===== src/rtl/serial_alu_sequencer.sv =====
// Bit-serial sequencer that drives one external combinational ALU bit slice for WIDTH cycles.
// Optional overflow output is compiled in with `define SERIAL_ALU_OVERFLOW_EN.
module serial_alu_sequencer #(
  parameter int WIDTH = 32
) (
  input  logic             clk,
  input  logic             rst_n,
  input  logic             op_valid,
  output logic             op_ready,
  input  logic [WIDTH-1:0] op_a,
  input  logic [WIDTH-1:0] op_b,
  input  logic [2:0]       op_sel,
  output logic             slice_a,
  output logic             slice_b,
  output logic [2:0]       slice_s,
  output logic             slice_carry_in,
  output logic             slice_k_in,
  output logic             slice_ans_in,
  output logic             slice_first,
  input  logic             slice_out,
  input  logic             slice_carry_out,
  input  logic             slice_k_out,
  input  logic             slice_ans_out,
  output logic             res_valid,
  input  logic             res_ready,
  output logic [WIDTH-1:0] result,
  output logic             carryout,
`ifdef SERIAL_ALU_OVERFLOW_EN
  output logic             overflow,
`endif
  output logic             zero
);

  localparam int IW = (WIDTH > 2) ? $clog2(WIDTH) : 1;
  localparam logic [2:0]    OP_ADD  = 3'd0;
  localparam logic [2:0]    OP_SUB  = 3'd1;
  localparam logic [2:0]    OP_SLT  = 3'd3;
  localparam logic [IW-1:0] IDX_TOP = IW'(WIDTH - 1);

  typedef enum logic [1:0] {IDLE, RUN, DONE} state_t;

  state_t           state, state_nxt;
  logic [WIDTH-1:0] a_q, b_q, res_q;
  logic [2:0]       sel_q;
  logic [IW-1:0]    idx;
  logic             carry_q, k_q, ans_q, cout_q, zero_q, vld_q;
  logic             is_slt, is_arith, last;
`ifdef SERIAL_ALU_OVERFLOW_EN
  logic             ovf_q;
`endif

  assign is_slt   = (sel_q == OP_SLT);
  assign is_arith = (sel_q == OP_ADD) || (sel_q == OP_SUB);
  // SLT walks MSB->LSB so the sign bit is compared first; everything else ripples LSB->MSB.
  assign last     = is_slt ? (idx == '0) : (idx == IDX_TOP);

  always_comb begin
    state_nxt = state;
    case (state)
      IDLE:    if (op_valid) state_nxt = RUN;
      RUN:     if (last) state_nxt = DONE;
      DONE:    if (vld_q && res_ready) state_nxt = IDLE;
      default: state_nxt = IDLE;
    endcase
  end

  always_comb begin
    slice_a        = 1'b0;
    slice_b        = 1'b0;
    slice_s        = 3'd0;
    slice_carry_in = 1'b0;
    slice_k_in     = 1'b0;
    slice_ans_in   = 1'b0;
    slice_first    = 1'b0;
    if (state == RUN) begin
      slice_a        = a_q[idx];
      slice_b        = b_q[idx] ^ (sel_q == OP_SUB);
      slice_s        = sel_q;
      slice_carry_in = carry_q;
      slice_k_in     = k_q;
      slice_ans_in   = ans_q;
      slice_first    = is_slt && (idx == IDX_TOP);
    end
  end

  always_ff @(posedge clk) begin
    if (!rst_n) begin
      state   <= IDLE;
      a_q     <= '0;
      b_q     <= '0;
      sel_q   <= 3'd0;
      idx     <= '0;
      carry_q <= 1'b0;
      k_q     <= 1'b0;
      ans_q   <= 1'b0;
      res_q   <= '0;
      cout_q  <= 1'b0;
      zero_q  <= 1'b0;
      vld_q   <= 1'b0;
`ifdef SERIAL_ALU_OVERFLOW_EN
      ovf_q   <= 1'b0;
`endif
    end else begin
      state <= state_nxt;
      case (state)
        IDLE: if (op_valid) begin
          a_q     <= op_a;
          b_q     <= op_b;
          sel_q   <= op_sel;
          carry_q <= (op_sel == OP_SUB);
          k_q     <= 1'b1;
          ans_q   <= 1'b0;
          idx     <= (op_sel == OP_SLT) ? IDX_TOP : '0;
        end
        RUN: begin
          carry_q <= slice_carry_out;
          k_q     <= slice_k_out;
          ans_q   <= slice_ans_out;
          if (!is_slt) res_q[idx] <= slice_out;
          if (last) begin
            if (is_slt) res_q <= {{(WIDTH-1){1'b0}}, slice_ans_out};
            cout_q <= is_arith && slice_carry_out;
`ifdef SERIAL_ALU_OVERFLOW_EN
            // carry_q is the carry into the MSB on the final ADD/SUB cycle
            ovf_q  <= is_arith && (carry_q ^ slice_carry_out);
`endif
          end else begin
            idx <= is_slt ? idx - IW'(1) : idx + IW'(1);
          end
        end
        DONE: begin
          // first DONE cycle settles zero from the completed result, then presents it
          if (!vld_q) begin
            vld_q  <= 1'b1;
            zero_q <= (res_q == '0);
          end else if (res_ready) begin
            vld_q  <= 1'b0;
          end
        end
        default: ;
      endcase
    end
  end

  assign op_ready  = (state == IDLE);
  assign res_valid = vld_q;
  assign result    = res_q;
  assign carryout  = cout_q;
  assign zero      = zero_q;
`ifdef SERIAL_ALU_OVERFLOW_EN
  assign overflow  = ovf_q;
`endif

endmodule

===== config.mk =====
export PLATFORM = asap7
export DESIGN_NAME = serial_alu_sequencer
export DESIGN_NICKNAME = d
export VERILOG_FILES = /design/src/rtl/serial_alu_sequencer.sv
export SDC_FILE = /design/constraint.sdc
export NUM_CORES = 1
export LEC_CHECK = 0
export CAP_MARGIN = 20
export CORE_MARGIN = 0.5
export CORE_UTILIZATION = 50
export CORNER = TC
export DETAILED_ROUTE_END_ITERATION = 8
export DONT_BUFFER_PORTS = 1
export GPL_ROUTABILITY_DRIVEN = 0
export PLACE_DENSITY = 0.65
export SYNTH_ARGS = -nofsm -noshare
export SYNTH_HDL_FRONTEND = slang
export SYNTH_SLANG_ARGS = --single-unit
export TNS_END_PERCENT = 1

===== constraint.sdc =====
# times in ps, capacitances in fF
create_clock -name clk -period 500 [get_ports clk]
set_input_delay 125 -clock clk [delete_from_list [all_inputs] [get_ports clk]]
set_output_delay 125 -clock clk [all_outputs]
set_load 10 [all_outputs]

==> impl_metrics.csv, run 1 <==
group,metric,value,unit
status,run_status,"completed",
synth,netlist_instances,710,
synth,synth.cells.most_frequent,"126 x AO21x1_ASAP7_75t_R, 112 x DFFHQNx1_ASAP7_75t_R, 83 x OA211x2_ASAP7_75t_R, 82 x NAND2x1_ASAP7_75t_R, 81 x INVx1_ASAP7_75t_R",
timing,worst_slew_pin_slew,232,ps
power_and_ir_drop,clock_share_of_power,0.241,
synth,yosys.area.top_type_share,0.378,
power_and_ir_drop,comb_power_share,0.330,
synth,synthesis.nets,787,
detailed_routing,wl_per_cell,2.30,µm
worst_setup_path,critical_path_arrival,373,ps
power_and_ir_drop,p_seq_frac,0.429,
power_and_ir_drop,power_density,8710,mW/mm²
detailed_routing,remaining_drc_errors,0,
timing,final.setup.tns,0,ps
worst_setup_path,max_stage_delay,67,ps
synth,largest_area_contributor_in_the_netlist,"DFFHQNx1_ASAP7_75t_R",
synth,synth_top_cells_by_area,"DFFHQNx1_ASAP7_75t_R 38%, AO21x1_ASAP7_75t_R 13%, OA211x2_ASAP7_75t_R 11%, NAND2x1_ASAP7_75t_R 8.3%, AOI21x1_ASAP7_75t_R 4.5%",
cts,cts_htree_levels,3,
worst_setup_path,timing_worst_setup_path_type,"reg -> out",
synth,count_of_state_elements_after_synthesis,112,
grt,pin_count_of_the_biggest_net_entering_global_routing,102,
grt,globalRouteOverflowTotal,0,
detailed_routing,detail_route.first_pass.iterations,4,
floorplanning,fp-row-count,48,
timing,layout_worst_path_cycle_share,0.997,
cts,cts_made_buffers,9,
synth,synth_async_reset_ratio,0,
timing,fin_crit,498,ps
cts,postCtsHoldBufs,0,
worst_setup_path,cpMaxStageDelayCell,"DFFHQNx2_ASAP7_75t_R",
detailed_routing,m4WireLength,146,µm
timing,fin_worst_hold_slack,56.4,ps
worst_setup_path,critPathCaptureType,"output port",
floorplanning,floorplan.io_pins,120,
detailed_routing,postRouteWirelength,1.77,mm
timing,timing.final.max_slew_violations,0,
grt,via_count_of_the_first_global_routing_pass,5654,
power_and_ir_drop,cellLeakagePower,76.0,nW
synth,synthDistinctLibCells,36,
floorplanning,start_util,0.511,
timing,grt_setup_unrepaired,"yes",
cts,worstSkewPairLatency,68,ps
hold_path,worst_hold_path_type,"in -> reg",
final_layout,finalCoreUtilization,0.521,
final_layout,layout-drive-gt1-share,0.229,
synth,netlist_area,86.5,µm²
detailed_routing,wirelength_m2,688,µm
cts,cts.path.max_buffers,2,
worst_setup_path,crit_fanout,27,
timing,final_hold_viol_count,0,
detailed_routing,final_antenna_net_count,0,
floorplanning,fp.dieH,14.1,µm
final_layout,antenna-diode-count,0,
timing,timing.clock.skew,4.56,ps
worst_setup_path,crit_chain,"BUFx10 -> NOR2x1 -> AO21x1 -> AO33x2 -> OR4x1 -> OR3x1 -> AND3x1 -> BUFx6f",
power_and_ir_drop,switchingPower,0.258,mW
placed_design,numPortBuffers,0,
detailed_routing,detailedRoute.firstIterationViolations,217,
timing,clock.fmax,2010,MHz
floorplanning,fp.dieArea,200,µm²
detailed_routing,m3WireLength,848,µm
power_and_ir_drop,intPower,0.511,mW
cts,clock_sink_count,112,
grt,gr-usage-all-layers,0.110,
floorplanning,fp.dieW,14.1,µm
cts,root_buffer,"BUFx4_ASAP7_75t_R",
detailed_routing,route.vias.total,6136,
timing,relSlewSlack,0.274,
synth,synthMostInstantiatedCell,"AO21x1_ASAP7_75t_R",
power_and_ir_drop,vdd_ir_max,2520,µV
placed_design,place.detailed.hpwl,1.22,mm
timing,report.final.setup_viol,0,
synth,yosys_warnings,1,
cts,post_cts.repair.setup_buffers,0,
run,maxCapViolCount,0,
power_and_ir_drop,power.share.switching,0.335,
final_layout,area_growth_syn_to_fin,2.11,%
worst_setup_path,critical_path.startpoint_type,"flip-flop",
grt,grt_pass1_wl,2.78,mm
synth,ys_seq_area_frac,0.378,
final_layout,nets,748,
cts,cts_tree,"done",
synth,synth.avg_cell_area,0.122,µm²
floorplanning,placeable_core_region,169,µm²
synth,synthFlopType,"DFFHQNx1_ASAP7_75t_R",
cts,path_clk_slew,33,ps
final_layout,nFillCells,911,
detailed_routing,drt-vias-per-instance,7.95,
worst_setup_path,cp_data_required_time,375,ps
## power by group through the flow
| stage | Clock (mW) | Combinational, mW | Sequential (mW) |
|---|---|---|---|
| floorplan | 0 | 0.244 | 0.336 |
| global placement | 0 | 0.248 | 0.341 |
| detailed placement | 0 | 0.250 | 0.341 |
| CTS | 0.186 | 0.252 | 0.330 |
| global route | 0.194 | 0.265 | 0.332 |
| finish | 0.185 | 0.254 | 0.330 |
## state kept, by name, indices dropped and copies added (netlist names), 2 cells and up
name	count
a_q	32
b_q	32
result	32
idx	5
sel_q	3
state	2
## repair_timing
item,CTS,global route
gates cloned,0,0
gates resized for setup,7,1
endpoints found under the setup margin,1,1
hold endpoints to repair,0,0
## cells by family after synthesis
kind of cell	synth area share
AOI/OAI and AO/OA	0.328
and+or+nand+nor	0.185
buffers and inverters	0.0990
DFF	0.378
xor gates and xnor gates	0.00556
adders and majority gates	0.00472
## per-layer routing
| metal | vias to the layer above | GRT usage | share of wire |
|---|---|---|---|
| M7 | - | 0 | 0 |
| M6 | 0 | 0 | 0 |
| M5 | 0 | 0.0390 | 0.051 |
| M4 | 86 | 0.0319 | 0.082 |
| M3 | 323 | 0.216 | 0.48 |
| M2 | 3357 | 0.248 | 0.39 |
| M1 | 2370 | - | - |
## cells in the final DEF (no fill, tap or decap), drive strengths merged
cell type and instances:
AND2 14, AND3 28, AND4 8, AND5 6, AO21 127, AO221 2, AO32 9, AO33 2
AOI21 33, AOI211 3, AOI22 1, BUF 23, DFFHQN 112, FA 2, INV 88, NAND2 83
NOR2 26, OA21 9, OA211 83, OAI21 4, OR2 2, OR3 4, OR4 3, OR5 1
XNOR2 3
## worst max-delay path: cells and delay by family, from the launching register on
kind / cells / cell delay (ps)
and+or+nand+nor: 4 / 110
AOI/OAI and AO/OA: 2 / 63
DFF: 1 / 67
buffers and inverters: 2 / 57
## final cells by class
cell class | instances | area (µm²) | share of cell area
clock buffer | 13 | 2.20 | 0.0249
multi-input combinational | 453 | 45.2 | 0.512
inverter | 85 | 3.83 | 0.0434
tap | 96 | 2.80 | 0.0317
timing repair buffer | 10 | 1.22 | 0.0139
clock inverter | 3 | 0.277 | 0.00314
sequential | 112 | 32.7 | 0.370
## per-stage QoR
stage | power (mW) | setup slack, ps | instance area [µm²] | std cells
finish | 0.769 | 1.66 | 88.3 | 772
global route | 0.791 | -9.27 | 88.3 | 772
CTS | 0.768 | 0.871 | 88.2 | 772
detailed placement | 0.591 | 63.7 | 85.6 | 756
global placement | 0.589 | 65.5 | 85.6 | 756
floorplan | 0.580 | 76.0 | 86.5 | 710
## final timing paths
path                    from      end  slack (ps)  cells past startpoint
min          slice_carry_out  carry_q          56                      2
min reg2reg          carry_q  carry_q          69                      3
max                   idx[1]  slice_b           2                      8
max reg2reg         sel_q[1]   idx[3]         101                     11
Note: power is estimated with default switching activity, not from simulation.
==> run 2: changes to the inputs <==
Clock period 500 ps to 564 ps, I/O delays scaled along.
==> run 2 against run 1 <==
Clock skew fell by 0.30 ps. Sequential power is 10% lower. Wire length increased by 0.68%. Largest power group unchanged. Critical path type unchanged.
==> impl_metrics.csv, run 2 (synthesis gave the netlist of run 1 again) <==
group,metric,value,unit
status,run_status,"completed",
run,maxCapViolCount,0,
placed_design,numPortBuffers,0,
final_layout,antenna-diode-count,0,
detailed_routing,wl_per_cell,2.31,µm
floorplanning,start_util,0.511,
placed_design,placement.setup.worst_slack,75.3,ps
floorplanning,fp-row-count,48,
power_and_ir_drop,cellLeakagePower,76.3,nW
timing,report.final.setup_viol,0,
power_and_ir_drop,p_seq_frac,0.427,
timing,timing.clock.skew,4.26,ps
cts,cts_tree,"done",
worst_setup_path,critical_path_arrival,407,ps
power_and_ir_drop,comb_power_share,0.316,
final_layout,nFillCells,911,
grt,gr-usage-all-layers,0.110,
cts,clock_sink_count,112,
final_layout,area_growth_syn_to_fin,2.50,%
worst_setup_path,cp_data_required_time,423,ps
final_layout,nets,750,
final_layout,commonest_non_fill_non_tap_cell_in_the_layout,"AO21x1_ASAP7_75t_R",
grt,pin_count_of_the_biggest_net_entering_global_routing,82,
worst_setup_path,crit_fanout,10,
timing,finalWorstSetupSlack,16.1,ps
final_layout,finalCoreUtilization,0.523,
floorplanning,fp.dieArea,200,µm²
grt,globalRouteOverflowTotal,0,
power_and_ir_drop,switchingPower,0.224,mW
detailed_routing,remaining_drc_errors,0,
power_and_ir_drop,power_density,7850,mW/mm²
timing,clock.fmax,1830,MHz
worst_setup_path,timing_worst_setup_path_type,"reg -> out",
timing,worst_slew_pin_slew,214,ps
timing,fin_worst_hold_slack,70.0,ps
grt,grt_pass1_wl,2.78,mm
floorplanning,placeable_core_region,169,µm²
detailed_routing,detail_route.first_pass.iterations,4,
cts,cts.path.max_buffers,2,
cts,postCtsHoldBufs,0,
detailed_routing,postRouteWirelength,1.79,mm
timing,timing.final.max_slew_violations,0,
floorplanning,fp.dieH,14.1,µm
detailed_routing,route.top_layer_used,"M5",
detailed_routing,final_antenna_net_count,0,
hold_path,worst_hold_path_type,"reg -> reg",
detailed_routing,m3WireLength,860,µm
timing,final_hold_viol_count,0,
timing,grt_setup_unrepaired,"no",
floorplanning,fp.dieW,14.1,µm
cts,cts_made_buffers,9,
worst_setup_path,critical_path.startpoint_type,"flip-flop",
detailed_routing,detailedRoute.firstIterationViolations,169,
placed_design,place.detailed.hpwl,1.24,mm
power_and_ir_drop,clock_share_of_power,0.258,
cts,worstSkewPairLatency,67,ps
detailed_routing,drt-vias-per-instance,7.98,
cts,root_buffer,"BUFx4_ASAP7_75t_R",
power_and_ir_drop,intPower,0.471,mW
grt,via_count_of_the_first_global_routing_pass,5672,
final_layout,final_cell_area_excluding_filler_cells,88.6,µm²
cts,path_clk_slew,31,ps
detailed_routing,route.vias.total,6178,
detailed_routing,wirelength_m2,669,µm
worst_setup_path,critPathCaptureType,"output port",
timing,relSlewSlack,0.332,
cts,post_cts.repair.setup_buffers,0,
hold_path,timing.hold.worst_path_depth,2,
power_and_ir_drop,p_total,0.696,mW
floorplanning,floorplan.io_pins,120,
timing,layout_worst_path_cycle_share,0.971,
timing,final.setup.tns,0,ps
power_and_ir_drop,vdd_ir_max,2280,µV
final_layout,mostFrequentLayoutCells,"126 x AO21x1_ASAP7_75t_R, 110 x DFFHQNx1_ASAP7_75t_R, 83 x OA211x2_ASAP7_75t_R",
final_layout,finalNonFillerCells,774,
power_and_ir_drop,power.share.switching,0.322,
placed_design,placed_cells_incl_taps,758,
timing,fin_crit,548,ps
cts,cts_htree_levels,3,
detailed_routing,m4WireLength,161,µm
worst_setup_path,r2r_cells,10,
placed_design,placedInstanceArea,85.8,µm²
final_layout,layout-drive-gt1-share,0.230,
## run 2: cell types whose count changed in the layout (fill, tap and decap cells not counted), sizes merged
cell and change:
BUF +5, INV -3
## run 2: power by group through the flow
stage | registers, mW | clock network, mW | logic [mW]
finish | 0.297 | 0.179 | 0.220
global route | 0.298 | 0.187 | 0.230
CTS | 0.297 | 0.180 | 0.220
detailed placement | 0.307 | 0 | 0.219
global placement | 0.307 | 0 | 0.217
floorplan | 0.298 | 0 | 0.217
## run 2: area by class of cell
class	count	area (µm²)	share of cell area
multi-input cells	453	45.2	0.511
well taps	96	2.80	0.0316
clock buffers	16	2.83	0.0319
flip-flops and latches	112	32.7	0.369
inverters	85	3.83	0.0433
repair buffers	12	1.22	0.0138
## run 2: what timing repair did
item	in CTS	in global routing
gates resized for setup	1	1
setup endpoints to repair	1	1
hold endpoints to repair	0	0
cloned	0	0
## run 2: final timing paths
check                                 from    endpoint  slack (ps)
worst min-delay path            result[18]  result[18]          70
worst max register to register      idx[1]      idx[3]         154
worst min register to register  result[18]  result[18]          70
worst max-delay path                idx[3]     slice_b          16
## run 2: layer usage
layer  vias up  global-route usage
M5           0              0.0413
M3         380               0.222
M6           0                   0
M7           -                   0
M1        2373                   -
M2        3335               0.241
M4          90              0.0333
## run 2: worst max-delay path: stages, from the launching register on
cell,delay [ps]
DFFHQNx1_ASAP7_75t_R,93
INVx2_ASAP7_75t_R,21
AND3x1_ASAP7_75t_R,49
AO33x2_ASAP7_75t_R,56
OR4x1_ASAP7_75t_R,42
OR3x1_ASAP7_75t_R,31
AND3x1_ASAP7_75t_R,21
BUFx6f_ASAP7_75t_R,24
==> run 3: changes to the inputs <==
--- a/constraint.sdc
+++ b/constraint.sdc
@@ -4,2 +4,2 @@
 set_output_delay 141 -clock clk [all_outputs]
-set_load 10 [all_outputs]
+set_load 1 [all_outputs]
==> run 3 against run 2 <==
Worst setup slack better by 26 ps. Final cell count is 0.78% lower. Die area stayed put. Sequential power is 2% lower. Largest cell class unchanged. Power is 3.7% lower. Clock-buffer cell count is 3 lower. Combinational power is 5% lower. Via count is 2.0% lower.
==> impl_metrics.csv, run 3 (synthesis gave the netlist of run 1 again) <==
group,metric,value,unit
final_layout,footprint_of_the_multi_input_gates,45.2,µm²
cts,cts_htree_levels,3,
timing,final_hold_viol_count,0,
floorplanning,fp.dieH,14.1,µm
grt,globalRouteOverflowTotal,0,
cts,post_cts.resized_instances,0,
detailed_routing,wl_per_cell,2.30,µm
timing,fin_worst_hold_slack,67.9,ps
final_layout,commonest_non_fill_non_tap_cell_in_the_layout,"AO21x1_ASAP7_75t_R",
detailed_routing,route.vias.total,6056,
floorplanning,fp.dieW,14.1,µm
run,maxCapViolCount,0,
final_layout,area_growth_syn_to_fin,1.64,%
placed_design,numPortBuffers,0,
cts,worstSkewPairLatency,68,ps
power_and_ir_drop,cellLeakagePower,75.0,nW
grt,gr-usage-all-layers,0.109,
grt,grt_pass1_wl,2.77,mm
worst_setup_path,max_stage_delay,92,ps
detailed_routing,final_antenna_net_count,0,
worst_setup_path,crit_chain,"INVx2 -> AND3x1 -> AO33x2 -> OR4x1 -> OR3x1 -> AND3x1",
worst_setup_path,critical_path_arrival,381,ps
worst_setup_path,cpMaxStageDelayCell,"DFFHQNx1_ASAP7_75t_R",
power_and_ir_drop,vdd_ir_max,2040,µV
timing,fin_crit,522,ps
final_layout,finalCoreUtilization,0.519,
cts,root_buffer,"BUFx4_ASAP7_75t_R",
worst_setup_path,timing_worst_setup_path_type,"reg -> out",
floorplanning,fp.dieArea,200,µm²
hold_path,worst_hold_path_type,"reg -> reg",
timing,relSlewSlack,0.301,
worst_setup_path,critPathCaptureType,"output port",
detailed_routing,remaining_drc_errors,0,
timing,timing.final.max_slew_violations,0,
worst_setup_path,critical_path.most_common_cell,"AND3x1_ASAP7_75t_R",
cts,path_clk_slew,33,ps
cts,postCtsHoldBufs,0,
power_and_ir_drop,power_density,7620,mW/mm²
cts,cts.path.max_buffers,2,
timing,timing.clock.skew,5.26,ps
final_layout,nets,744,
detailed_routing,drt-vias-per-instance,7.89,
floorplanning,placeable_core_region,169,µm²
final_layout,layout-drive-gt1-share,0.220,
timing,report.final.setup_viol,0,
detailed_routing,detailedRoute.firstIterationViolations,145,
cts,cts_made_buffers,9,
final_layout,antenna-diode-count,0,
grt,via_count_of_the_first_global_routing_pass,5631,
final_layout,mostFrequentLayoutCells,"126 x AO21x1_ASAP7_75t_R, 111 x DFFHQNx1_ASAP7_75t_R, 83 x OA211x2_ASAP7_75t_R",
timing,clock.fmax,1920,MHz
worst_setup_path,cp_data_required_time,423,ps
placed_design,placement.setup.worst_slack,123,ps
power_and_ir_drop,p_total,0.670,mW
placed_design,place.detailed.hpwl,1.21,mm
grt,pin_count_of_the_biggest_net_entering_global_routing,87,
floorplanning,floorplan.io_pins,120,
worst_setup_path,critical_path.startpoint_type,"flip-flop",
timing,grt_setup_unrepaired,"no",
worst_setup_path,crit_fanout,10,
timing,layout_worst_path_cycle_share,0.926,
detailed_routing,postRouteWirelength,1.77,mm
timing,worst_slew_pin_slew,224,ps
floorplanning,start_util,0.511,
final_layout,area.sequential,32.7,µm²
floorplanning,fp-row-count,48,
cts,clock_sink_count,112,
final_layout,nFillCells,924,
detailed_routing,detail_route.first_pass.iterations,4,
cts,cts_tree,"done",
status,run_status,"completed",
timing,final.setup.tns,0,ps
timing,finalWorstSetupSlack,42.0,ps
cts,post_cts.repair.setup_buffers,0,
[run 3: changes by cell type in the layout (fill, tap and decap cells not counted)]
| cell | before | now |
|---|---|---|
| BUFx3_ASAP7_75t_R | 9 | 4 |
| BUFx4f_ASAP7_75t_R | 1 | 0 |
| BUFx6f_ASAP7_75t_R | 3 | 0 |
| DFFHQNx1_ASAP7_75t_R | 110 | 111 |
| DFFHQNx2_ASAP7_75t_R | 2 | 1 |
| INVx1_ASAP7_75t_R | 79 | 80 |
| INVx2_ASAP7_75t_R | 5 | 4 |
| INVx3_ASAP7_75t_R | 0 | 1 |
| INVx5_ASAP7_75t_R | 0 | 2 |
[run 3: report_power, final]
part | total [mW] | leakage [nW] | internal, mW | switching [mW]
Sequential | 0.292 | 25.1 | 0.273 | 0.0193
Clock | 0.168 | 3.62 | 0.0865 | 0.0812
Combinational | 0.210 | 46.3 | 0.0954 | 0.114
[run 3: cell type report]
class	instances	area share
clock buffer	13	0.0262
clock inverter	3	0.00315
inverter	85	0.0435
multi-input combinational	453	0.515
sequential	112	0.372
tap	96	0.0319
timing repair buffer	6	0.00863
[run 3: path summary, 6_finish.rpt]
check | start | endpoint | slack [ps] | depth (start not counted)
setup reg to reg | sel_q[1] | idx[3] | 163 | 11
hold reg to reg | carry_q | carry_q | 68 | 3
hold / removal | carry_q | carry_q | 68 | 3
setup / recovery | idx[3] | slice_b | 42 | 6
[run 3: metal layers]
metal / routed length [µm] / share of wire / vias to the layer above / track usage
M7: 0 / 0 / - / 0
M4: 148 / 0.084 / 84 / 0.0303
M5: 93 / 0.053 / 0 / 0.0403
M1: - / - / 2362 / -
M2: 698 / 0.39 / 3276 / 0.254
M3: 830 / 0.47 / 334 / 0.209
M6: 0 / 0 / 0 / 0
[run 3: per-stage QoR]
step                      instances  cell area, µm²
after floorplan                 710            86.5
after detailed placement        752            85.3
after global placement          752            85.3
after CTS                       768            87.9
after global routing            768            87.9
final                           768            87.9
[run 3: critical path, delay by kind of cell (launching register included)]
kind	cells	cell delay (ps)
flip-flops	1	92
AO/OA/AOI/OAI	1	56
AND/OR/NAND/NOR	4	141
buffers and inverters	1	22
